### config.mk
export PLATFORM = ihp-sg13g2
export DESIGN_NAME = shift_word_serializer
export DESIGN_NICKNAME = d
export VERILOG_FILES = /design/src/rtl/shift_ser_pkg.sv /design/src/rtl/shift_word_serializer_bit_tick_gen.sv /design/src/rtl/shift_word_serializer.sv
export SDC_FILE = /design/constraint.sdc
export NUM_CORES = 1
export LEC_CHECK = 0
export BUFFER_PORTS_ARGS = -buffer_cell sg13g2_buf_2
export CAP_MARGIN = 20
export CORE_AREA = 20 20 83 86
export CTS_BUF_LIST = sg13g2_buf_2
export CTS_CLUSTER_SIZE = 5
export DETAILED_ROUTE_END_ITERATION = 8
export DIE_AREA = 0 0 103 106
export GPL_TIMING_DRIVEN = 0
export PLACE_DENSITY = 0.49
export SYNTH_ARGS = -nofsm -noshare
export SYNTH_HDL_FRONTEND = slang
export SYNTH_SLANG_ARGS = --single-unit
### constraint.sdc
create_clock -name clk -period 1.1 [get_ports clk]
set_input_delay 0.22 -clock clk [delete_from_list [all_inputs] [get_ports clk]]
set_output_delay 0.22 -clock clk [all_outputs]
set_load 0.05 [all_outputs]
### src/rtl/shift_ser_pkg.sv
// ============================================================================
// shift_ser_pkg : shared state encoding and line levels for the serializer
// Revision      : 1.0
// ============================================================================
`default_nettype none

package shift_ser_pkg;

  typedef enum logic [1:0] {
    IDLE  = 2'd0,
    START = 2'd1,
    DATA  = 2'd2,
    STOP  = 2'd3
  } ser_state_e;

  localparam logic LINE_IDLE = 1'b1;
  localparam logic START_BIT = 1'b0;
  localparam logic STOP_BIT  = 1'b1;

endpackage

`default_nettype wire

### src/rtl/shift_word_serializer_bit_tick_gen.sv
// ============================================================================
// bit_tick_gen : counts DIV clock cycles per serial bit and flags the bit end
// Revision     : 1.0
// ============================================================================
`default_nettype none

module bit_tick_gen #(
  parameter int DIV = 1
) (
  input  logic clk,
  input  logic rst,
  input  logic i_en,
  input  logic i_clr,
  output logic o_bit_end,
  output logic o_pre_end
);

  localparam int TW = $clog2(DIV + 1);

  logic [TW-1:0] r_tick;
  logic          w_last;

  assign w_last    = (r_tick == TW'(DIV - 1));
  assign o_bit_end = i_en && w_last;

  // o_pre_end: the next enabled cycle is the final cycle of the current bit
  generate
    if (DIV == 1) begin : g_div_one
      assign o_pre_end = i_en;
    end else begin : g_div_multi
      assign o_pre_end = i_en && (r_tick == TW'(DIV - 2));
    end
  endgenerate

  always_ff @(posedge clk) begin
    if (rst || i_clr) begin
      r_tick <= '0;
    end else if (i_en) begin
      if (w_last) begin
        r_tick <= '0;
      end else begin
        r_tick <= r_tick + TW'(1);
      end
    end
  end

endmodule

`default_nettype wire

### src/rtl/shift_word_serializer.sv
// ============================================================================
// shift_word_serializer : sends a parallel word as start + data + stop frame
// Revision              : 1.0
// ============================================================================
`default_nettype none

module shift_word_serializer
  import shift_ser_pkg::*;
#(
  parameter int WIDTH     = 4,
  parameter int DIV       = 1,
  parameter int MSB_FIRST = 1
) (
  input  logic             clk,
  input  logic             rst,
  input  logic [WIDTH-1:0] in_data,
  input  logic             in_valid,
  output logic             in_ready,
  output logic             ser_out,
  output logic             busy,
  output logic             done
);

  localparam int BW = $clog2(WIDTH + 1);

  ser_state_e       r_state;
  logic [WIDTH-1:0] r_shift;
  logic [BW-1:0]    r_bitcnt;
  logic             r_ser;
  logic             r_busy;
  logic             r_done;

  logic             w_accept;
  logic             w_bit_end;
  logic             w_pre_end;
  logic [WIDTH-1:0] w_shifted;
  logic             w_head;
  logic             w_head_next;

  assign in_ready = (r_state == IDLE) && !rst;
  assign w_accept = in_valid && in_ready;
  assign ser_out  = r_ser;
  assign busy     = r_busy;
  assign done     = r_done;

  // The output end of the shift register is the MSB or LSB depending on order
  generate
    if (MSB_FIRST != 0) begin : g_msb_first
      assign w_shifted   = r_shift << 1;
      assign w_head      = r_shift[WIDTH-1];
      assign w_head_next = w_shifted[WIDTH-1];
    end else begin : g_lsb_first
      assign w_shifted   = r_shift >> 1;
      assign w_head      = r_shift[0];
      assign w_head_next = w_shifted[0];
    end
  endgenerate

  bit_tick_gen #(
    .DIV (DIV)
  ) u_tick (
    .clk       (clk),
    .rst       (rst),
    .i_en      (r_busy),
    .i_clr     (w_accept),
    .o_bit_end (w_bit_end),
    .o_pre_end (w_pre_end)
  );

  always_ff @(posedge clk) begin
    if (rst) begin
      r_state  <= IDLE;
      r_shift  <= '0;
      r_bitcnt <= '0;
      r_ser    <= LINE_IDLE;
      r_busy   <= 1'b0;
      r_done   <= 1'b0;
    end else begin
      r_done <= 1'b0;
      case (r_state)
        IDLE: begin
          if (w_accept) begin
            r_shift <= in_data;
            r_state <= START;
            r_ser   <= START_BIT;
            r_busy  <= 1'b1;
          end
        end
        START: begin
          if (w_bit_end) begin
            r_state <= DATA;
            r_ser   <= w_head;
          end
        end
        DATA: begin
          if (w_bit_end) begin
            if (r_bitcnt == BW'(WIDTH - 1)) begin
              r_state  <= STOP;
              r_ser    <= STOP_BIT;
              r_bitcnt <= '0;
              // A one-cycle stop bit is its own last cycle
              r_done   <= (DIV == 1);
            end else begin
              r_bitcnt <= r_bitcnt + BW'(1);
              r_shift  <= w_shifted;
              r_ser    <= w_head_next;
            end
          end
        end
        STOP: begin
          if (w_bit_end) begin
            r_state <= IDLE;
            r_ser   <= LINE_IDLE;
            r_busy  <= 1'b0;
          end else begin
            r_done <= w_pre_end;
          end
        end
        default: begin
          r_state <= IDLE;
          r_ser   <= LINE_IDLE;
          r_busy  <= 1'b0;
        end
      endcase
    end
  end

endmodule

`default_nettype wire

# After elaboration in Yosys (flattened, before gate mapping)
# Index checks and enable logic that the tools add are counted.
[totals] reg_bits=13 output_inout_bits=4
[op_classes] add_sub_neg=2 n_eq_ne=10 n_mux=24 bitwise=1 reduce_logical=13
[op_table] operator="$mux W4" count=3
[op_table] operator="$mux W1" count=10
[op_table] operator="$mux W2" count=5
[op_table] operator="$ne A2 B1 Y1 const B" count=4
[op_table] operator="$pmux W2 S4" count=1
[op_table] operator="$pmux W4 S2" count=1
[op_table] operator="$reduce_and A4 Y1" count=2
[op_table] operator="$reduce_and A5 Y1" count=1
[op_table] operator="$eq A2 B2 Y1 const B" count=2
[op_table] operator="$ne A2 B2 Y1 const B" count=2
[op_table] operator="$pmux W1 S2" count=2
[op_table] operator="$pmux W1 S4" count=1
[op_table] operator="$reduce_and A2 Y1" count=2
[op_table] operator="$reduce_bool A2 Y1" count=2
[op_table] operator="$add A3 B1 Y3 const B" count=1
[op_table] operator="$eq A3 B2 Y1 const B" count=1
[op_table] operator="$logic_and A1 B1 Y1" count=3
[op_table] operator="$mux W3" count=1
[op_table] operator="$eq A2 B1 Y1 const B" count=1
[op_table] operator="$logic_not A2 Y1" count=1
[op_table] operator="$add A1 B1 Y1 const B" count=1
[op_table] operator="$logic_not A1 Y1" count=1
[op_table] operator="$logic_or A1 B1 Y1" count=1
[op_table] operator="$not A1 Y1" count=1

# Logic depth before layout (Yosys ltp)
# Gate-level depths: netlist of the first run.
[depth] word_depth=5 depth_mapped=4 ltp_nobuf=4

# Hierarchy
# Synthesis of the first run repeated with hierarchy kept, for this count alone.
[unflattened] hier_cells=69 hier_area_um2=1141.2
[modules_own_cells] mod="shift_word_serializer" instances=1 cells_per_inst=67 area_each_um2=1126.7
[modules_own_cells] mod="bit_tick_gen" instances=1 cells_per_inst=2 area_each_um2=14.5

# Least setup slack after synthesis of the first run
# OpenSTA, ideal clock, no wires.
[synth_path] kind="register -> register" start="register r_state[0]" end="register r_shift[1]" setup_time_ps=122 arrival_time_ps=1000 path_slack_ps=-22 path_stages_with_launch=5 n_path_buf=0 synth_period_minus_slack_ps=1122 cell_sequence="dfrbpq_1 -> nor3_2 -> nand2_1 -> a221oi_1 -> nor2b_1"
[synth_between] elab_chain_cells=5
[synth_lines] element="from (decl)" line_no="shift_word_serializer.sv:26" source="ser_state_e r_state;"
[synth_lines] element="from (signal assigned)" line_no="shift_word_serializer.sv:72" source="r_state <= IDLE;"
[synth_lines] element="from (signal assigned)" line_no="shift_word_serializer.sv:84" source="r_state <= START;"
[synth_lines] element="from (signal assigned)" line_no="shift_word_serializer.sv:91" source="r_state <= DATA;"
[synth_lines] element="$logic_not A2 Y1" line_no="shift_word_serializer.sv:40" source="assign in_ready = (r_state == IDLE) && !rst;"
[synth_lines] element="$logic_and A1 B1 Y1" line_no="shift_word_serializer.sv:40"
[synth_lines] element="named net in_ready" line_no="shift_word_serializer.sv:18" source="output logic in_ready,"
[synth_lines] element="$logic_and A1 B1 Y1" line_no="shift_word_serializer.sv:41" source="assign w_accept = in_valid && in_ready;"
[synth_lines] element="$ne A2 B1 Y1 (no line)"
[synth_lines] element="$reduce_and A4 Y1 (no line)"
[synth_lines] element="to (signal assigned)" line_no="shift_word_serializer.sv:83" source="r_shift <= in_data;"
[synth_lines] element="to (signal assigned)" line_no="shift_word_serializer.sv:105" source="r_shift <= w_shifted;"
[synth_lines] element="to (decl)" line_no="shift_word_serializer.sv:27" source="logic [WIDTH-1:0] r_shift;"
# The timed path passes the listed nets, and every way through them passes these cells.
# A chain may end at the register's enable or synchronous reset.

# Worst setup path in the final report of the first run
[layout_path] start="register r_state[0]" end="output in_ready"
[layout_between] elab_chain_cells=2
[layout_lines] element="$logic_not A2 Y1" line_no="shift_word_serializer.sv:40"
[layout_lines] element="$logic_and A1 B1 Y1" line_no="shift_word_serializer.sv:40"
[layout_lines] element="to (decl)" line_no="shift_word_serializer.sv:18"
# No other way between the ends.

==> flow_summary.ini, run 1 <==
[detailed_routing]
wl_per_cell_um = 20.6
wl_metal3_um = 946
drcViolationCount = 0
wl_metal4_um = 4
wl_mm = 2.06
vias = 529
first_iter_violations = 13
ant_nets = 0
avgViaCountPerCell = 5.29
drt_pass1_iterations = 3
wl_metal2_mm = 1.11

[grt]
grt_pass1_vias = 591
grtUsageTotal_pct = 2.92
grt_pass1_wl_mm = 3.42
antenna_found_initial = 0
grt_start_max_net_pins = 9
gr-total-overflow = 0

[die]
fp-row-count = 16
die_x_um = 103
die_y_um = 106
die_area_mm2 = 0.0109
ios = 11
start_util_pct = 30.0
core_mm2 = 0.00377
tapCellCount = 0

[power_and_ir_drop]
cellPowerDensity_mw_per_mm2 = 634
cellLeakagePower_uw = 0.147
fin_total_pwr_uw = 888
ir_drop_mv = 4.79

[synth]
synth-seq-cells = 12
yosysSeqAreaShare_pct = 51.9
syn-cell-area_mm2 = 0.00113
synth_cells = 68
synth_cell_types = 22
yosys_warnings = 1
avgSynthCellArea_um2 = 16.6

[cells_and_area]
layout-area-overhead-vs-synth_pct = 23.7
mostFrequentLayoutCells = buf_2, dfrbpq_1, tiehi
nets = 109
stdcell_count = 100
layout_commonest_cell = buf_2
antenna_cells = 0
drive_gt1_share_pct = 19.0
fill_cells = 277

[worst_setup_path]
reg2reg_slack_ns = 0.13
cp.arrival_ns = 0.80
r2r_start = r_state[0]
end_kind = output pin
cp-start-kind = flop
critPathKind = reg -> out
crit_fanout = 8
r2r-end = r_shift[1]
reg2reg_depth = 5
crit_required_ns = 0.88

[clocking]
cts_tree = built
clock_latency_ns = 0.17
clock_sinks = 12
clk_path_buf_depth = 2
ctsHoldBuffers = 0
clk_pin_slew_worst_paths_ns = 0.08
cts.htree.levels = 1
cts-buffers-inserted = 3
root_buffer = buf_2

[sta]
finalCritPeriodShare_pct = 92.7
fin_crit_ns = 1.02
slew_viol_final = 0
fmax_mhz = 981
fin_worst_skew_ns = 0.00604
fanout_violations = 0
rsz0062_at_grt = false
final_hold_viol_count = 0
slew_headroom_pct = 92.2
tightest_slew_ns = 0.195
final-setup-viol-count = 0

[worst_hold_path]
hp-start = in_data[0]
hold_end = r_shift[0]
hold_path.class = in -> reg
hold_path_depth = 3

[run_status]
status = finished, final reports clean

[flow_run]
drv_cap = 0

[placed_design]
place.gp.congestion = 0.473
portBuffers = 10
dp.cells = 91
[report_power, final]
group,internal (uW),total (uW),switching [uW]
clock,54.9,149,94.0
combinational,44.3,111,67.1
sequential,613,628,14.4
total,713,888,175
[synth_stat cells (all sizes together)]
master | number | area [um^2]
inv | 3 | 16.3
tiehi | 1 | 7.26
nand4 | 2 | 21.8
a221oi | 4 | 58.1
a21o | 1 | 12.7
nor2b | 5 | 49.0
nor3 | 2 | 25.4
buf | 2 | 16.3
o21ai | 3 | 27.2
or2 | 1 | 9.07
and2 | 4 | 36.3
nor2 | 3 | 21.8
xor2 | 2 | 29.0
nand3 | 5 | 45.4
dfrbpq | 12 | 588
nand3b | 3 | 38.1
a21oi | 8 | 72.6
xnor2 | 1 | 14.5
nand2 | 6 | 43.5
[metrics by stage]
step | setup TNS, ns | utilization [%] | hold slack (ns) | worst slack, ns | instance area [um^2]
floorplan | 0 | - | 0.267 | 0.0484 | 1220
global placement | -0.0866 | 34.6 | 0.286 | -0.0336 | 1310
detailed placement | -0.0269 | 35.0 | 0.297 | -0.0212 | 1320
CTS | 0 | 36.1 | 0.213 | 0.0210 | 1360
global route | 0 | 37.1 | 0.201 | 0.00107 | 1400
finish | 0 | 37.1 | 0.213 | 0.0804 | 1400
[repair_timing]
item | 4_1_cts | 5_1_grt
setup buffers | 1 | 5
endpoints found under the setup margin | 3 | 3
gates resized for setup | 0 | 1
pin swaps | 1 | 1
[worst max-delay path, cell delays in order (launching register included)]
cell	delay [ns]
dfrbpq_1	0.28
nor3_2	0.16
buf_2	0.19
[sequential cells by signal, summed over array words and instances (netlist names)]
name / cells
busy: 1
done: 1
r_bitcnt: 3
r_shift: 4
r_state: 2
ser_out: 1
[worst max-delay path by stage]
| stage | startpoint | cells after the start | endpoint |
|---|---|---|---|
| after detailed placement | r_state[1] | 4 | r_shift[1] |
| final | r_state[0] | 2 | in_ready |
| after CTS | r_state[1] | 2 | in_ready |
| after global routing | r_state[0] | 2 | in_ready |
| after global placement | r_state[1] | 4 | r_shift[1] |
| after floorplan | r_state[1] | 4 | r_shift[1] |
[layer usage]
metal	share of wire, %	vias to the layer above	global-route usage, %
Metal1	-	300	-
Metal2	54	227	7.36
Metal3	46	2	4.71
Metal4	0.19	0	0
Metal5	0	-	0
[area by class of cell]
cell class / count / area [um^2] / area share, %
Buffer: 2 / 16.3 / 1.17
Clock buffer: 3 / 27.2 / 1.94
Inverter: 3 / 16.3 / 1.17
Multi-Input combinational cell: 50 / 508 / 36.3
Sequential cell: 12 / 588 / 42.0
Tie cell: 12 / 87.1 / 6.22
Timing Repair Buffer: 18 / 158 / 11.3
[logic make-up after synthesis]
logic type,synth area share [%]
other cells,0.641
buf+inv,2.88
flops,51.9
compound gates,15.1
simple gates,25.6
xor+xnor,3.85
(Power assumes the default switching activity.)
==> run 2, diff against run 1 <==
clock period = 1.2 ns   (was 1.1 ns; I/O delays follow)
==> flow_summary.ini, run 2 (synthesis gave the netlist of run 1 again) <==
[die]
ios = 11
die_area_mm2 = 0.0109
tapCellCount = 0
die_y_um = 106
fp-row-count = 16
core_mm2 = 0.00377
start_util_pct = 30.0
die_x_um = 103

[clocking]
cts-buffers-inserted = 3
root_buffer = buf_2
cts.htree.levels = 1
clk_pin_slew_worst_paths_ns = 0.07
clock_sinks = 12
cts_resized = 0
clock_latency_ns = 0.16
cts_tree = built
clk_path_buf_depth = 2

[worst_setup_path]
slowest_stage = dfrbpq_1
critPathKind = reg -> reg
crit_start = r_state[1]
reg2reg_depth = 5
r2r_start = r_state[1]
cp-start-kind = flop
crit_chain = nor2b_2, nand3_1, buf_4, a21oi_1, nor2b_1
end_kind = flop
crit_required_ns = 1.25
cp.arrival_ns = 1.11
slowest_delay_ns = 0.28
crit_fanout = 7

[sta]
fanout_violations = 0
finalCritPeriodShare_pct = 89.0
slew_headroom_pct = 92.8
tightest_slew_ns = 0.182
fin_crit_ns = 1.07
finalSetupTns_ns = 0
fin_worst_skew_ns = 0.000241
fmax_mhz = 937
slew_viol_final = 0
rsz0062_at_grt = false
final_hold_viol_count = 0
final-setup-viol-count = 0

[grt]
antenna_found_initial = 0
grt_start_max_net_pins = 9
grt_pass1_wl_mm = 3.27
grt_pass1_vias = 518
gr-total-overflow = 0
grtUsageTotal_pct = 2.84

[detailed_routing]
ant_nets = 0
wl_metal4_um = 5
wl_mm = 2.02
vias = 526
top_layer_used = Metal4
wl_per_cell_um = 21.3
wl_metal3_um = 896
first_iter_violations = 26
drt_pass1_iterations = 4
wl_metal2_mm = 1.12
drcViolationCount = 0
avgViaCountPerCell = 5.54

[cells_and_area]
fin_util_pct = 36.0
layout-area-overhead-vs-synth_pct = 20.0
fill_cells = 260
drive_gt1_share_pct = 17.9
mostFrequentLayoutCells = buf_2, dfrbpq_1, tiehi
top_regs = r_shift (4), r_bitcnt (3), r_state (2)
layout_commonest_cell = buf_2
antenna_cells = 0
largest_reg_flops = 4
nets = 104
top_register = r_shift

[placed_design]
place.gp.congestion = 0.472
portBuffers = 10
dp_hpwl_mm = 1.56

[power_and_ir_drop]
cellLeakagePower_uw = 0.153
ir_drop_mv = 1.92
cellPowerDensity_mw_per_mm2 = 589

[flow_run]
drv_cap = 0

[run_status]
status = finished, final reports clean

[worst_hold_path]
hold_path.class = in -> reg
hp-start = in_data[0]
hold_path_depth = 3
-- run 2: cell count changes in the layout (fill, tap and decap cells not counted) --
cell     change
nand2_1      +1
buf_1        -4
buf_2        -1
nand2_2      -1
-- run 2: path summary, 6_finish.rpt --
kind	end	slack (ns)
worst max register to register	r_shift[1]	0.13
worst max-delay path	r_shift[1]	0.13
worst min-delay path	r_shift[0]	0.26
worst min register to register	r_shift[0]	0.33
-- run 2: routing by layer --
| layer | global-route usage [%] | up-vias |
|---|---|---|
| Metal5 | 0 | - |
| Metal1 | - | 292 |
| Metal3 | 4.44 | 2 |
| Metal4 | 0 | 0 |
| Metal2 | 7.36 | 232 |
-- run 2: cell type report --
class	instances	area (um^2)	area share, %
Clock buffer	3	27.2	2.00
Inverter	3	16.3	1.20
Buffer	2	16.3	1.20
Timing Repair Buffer	13	120	8.81
Multi-Input combinational cell	50	504	37.1
Tie cell	12	87.1	6.41
Sequential cell	12	588	43.3
-- run 2: critical path, delay by kind of cell (launching register included) --
kind	cells	cell delay (ns)
DFF	1	0.28
AOI/OAI and AO/OA	1	0.07
and+or+nand+nor	3	0.49
buffers and inverters	1	0.12
-- run 2: through the flow --
step | power, uW | cells | hold WS (ns) | instance area, um^2 | setup slack (ns)
2_1_floorplan | 649 | 79 | 0.267 | 1210 | 0.0784
3_3_place_gp | 679 | 89 | 0.285 | 1300 | 0.0533
3_5_place_dp | 682 | 91 | 0.321 | 1320 | 0.0646
4_1_cts | 809 | 94 | 0.259 | 1340 | 0.0428
5_1_grt | 839 | 95 | 0.254 | 1360 | 0.0496
6_report | 801 | 95 | 0.261 | 1360 | 0.132
-- run 2: where the power goes --
group          internal, uW  total [uW]  switching, uW
logic                  36.0        95.6           59.6
registers               563         576           13.1
clock network          50.1         129           78.3
-- run 2: what timing repair did --
action / CTS / global route
endpoints found under the setup margin: 0 / 4
hold buffers: 0 / 0
setup buffers: 0 / 1
==> run 3, diff against run 2 <==
GPL_TIMING_DRIVEN = 1   (was 0)
RECOVER_POWER = 100   (was not set)
clock period = 1.3 ns   (was 1.2 ns; I/O delays follow)
==> flow_summary.ini, run 3 (synthesis gave the netlist of run 1 again) <==
[cells_and_area]
top_regs = r_shift (4), r_bitcnt (3), r_state (2)
largest_reg_flops = 4
top_register = r_shift
stdcell_count = 92
drive_gt1_share_pct = 13.0
nets = 101
antenna_cells = 0
mostFrequentLayoutCells = dfrbpq_1, tiehi, buf_2
fin_util_pct = 35.0
fill_cells = 257
layout-area-overhead-vs-synth_pct = 16.8

[sta]
finalCritPeriodShare_pct = 88.2
fin_crit_ns = 1.15
fanout_violations = 0
finalSetupTns_ns = 0
final-setup-viol-count = 0
tightest_slew_ns = 0.263
slew_headroom_pct = 89.5
rsz0062_at_grt = false
slew_viol_final = 0
fmax_mhz = 873
holdWs_ns = 0.259
final_hold_viol_count = 0
fin_worst_skew_ns = 0.00369

[die]
tapCellCount = 0
core_mm2 = 0.00377
die_area_mm2 = 0.0109
die_x_um = 103
die_y_um = 106
start_util_pct = 30.0
ios = 11
fp-row-count = 16

[grt]
gr-total-overflow = 0
grt_pass1_wl_mm = 3.07
grt_start_max_net_pins = 9
antenna_found_initial = 0
grtUsageTotal_pct = 2.60
grt_pass1_vias = 517

[detailed_routing]
vias = 505
first_iter_violations = 36
ant_nets = 0
wl_mm = 1.86
wl_per_cell_um = 20.2
drcViolationCount = 0
drt_pass1_iterations = 2
avgViaCountPerCell = 5.49

[power_and_ir_drop]
cellLeakagePower_uw = 0.155
ir_drop_mv = 1.97
cellPowerDensity_mw_per_mm2 = 557
fin_total_pwr_uw = 736

[worst_setup_path]
crit_chain = nor3_2, buf_1
crit_start = r_state[0]
r2r_start = r_state[1]
cp_top_family = flip-flops
worstPathBufferInverterCount = 1
slowest_stage = dfrbpq_1
crit_fanout = 8
cp.arrival_ns = 0.89
crit_required_ns = 1.04
slowest_delay_ns = 0.27
cp.depth = 2
r2r-end = r_shift[1]
end_kind = output pin
reg2reg_slack_ns = 0.18
critPathKind = reg -> out
endpoint = in_ready
reg2reg_depth = 4
cp-start-kind = flop

[clocking]
clock_latency_ns = 0.17
root_buffer = buf_2
clk_path_buf_depth = 2
cts.htree.levels = 1
cts-buffers-inserted = 3
cts_tree = built
clock_sinks = 12
ctsHoldBuffers = 0
cts_resized = 0
cts_setup_buffers = 0
clk_pin_slew_worst_paths_ns = 0.07

[run_status]
status = finished, final reports clean

[placed_design]
place.gp.congestion = 0.470
dp.cells = 89
portBuffers = 10

[flow_run]
drv_cap = 0

[worst_hold_path]
hold_path.class = in -> reg
hp-start = in_data[0]
[run 3: layout make-up]
cell class | instances | area, um^2 | area share, %
repair buffers | 12 | 99.8 | 7.54
multi-input cells | 50 | 504 | 38.1
clock buffers | 3 | 27.2 | 2.06
tie cells | 12 | 87.1 | 6.58
flip-flops and latches | 12 | 588 | 44.4
inverters | 3 | 16.3 | 1.23
[run 3: stage by stage]
step / area (um^2) / setup WS (ns)
floorplan: 1210 / 0.178
global placement: 1300 / 0.238
detailed placement: 1300 / 0.211
CTS: 1330 / 0.190
global route: 1320 / 0.0747
finish: 1320 / 0.154
[run 3: worst min-delay path by stage]
stage	endpoint	slack (ns)	cells past startpoint
3_3_place_gp	r_shift[0]	0.30	2
4_1_cts	r_shift[0]	0.26	3
6_report	r_shift[0]	0.26	3
3_5_place_dp	r_shift[0]	0.30	2
2_1_floorplan	r_shift[0]	0.27	2
5_1_grt	r_shift[0]	0.25	3
[run 3: worst reg2reg max path, stage delays in order (launching register included)]
cell,delay [ns]
dfrbpq_1,0.27
nor2b_2,0.21
nand3_1,0.28
a221oi_1,0.19
nor2b_1,0.06
[run 3: where the power goes]
part / switching, uW / internal (uW)
clock: 75.8 / 46.3
combinational: 50.4 / 29.3
sequential: 14.8 / 520
total: 141 / 595
[run 3: routing by layer]
metal	vias up	part of all wire (%)	GRT usage, %	wire length (um)
Metal1	284	-	-	-
Metal2	215	54	6.53	1000
Metal3	6	46	4.21	850
Metal4	0	0.38	0	7
Metal5	-	0	0	0
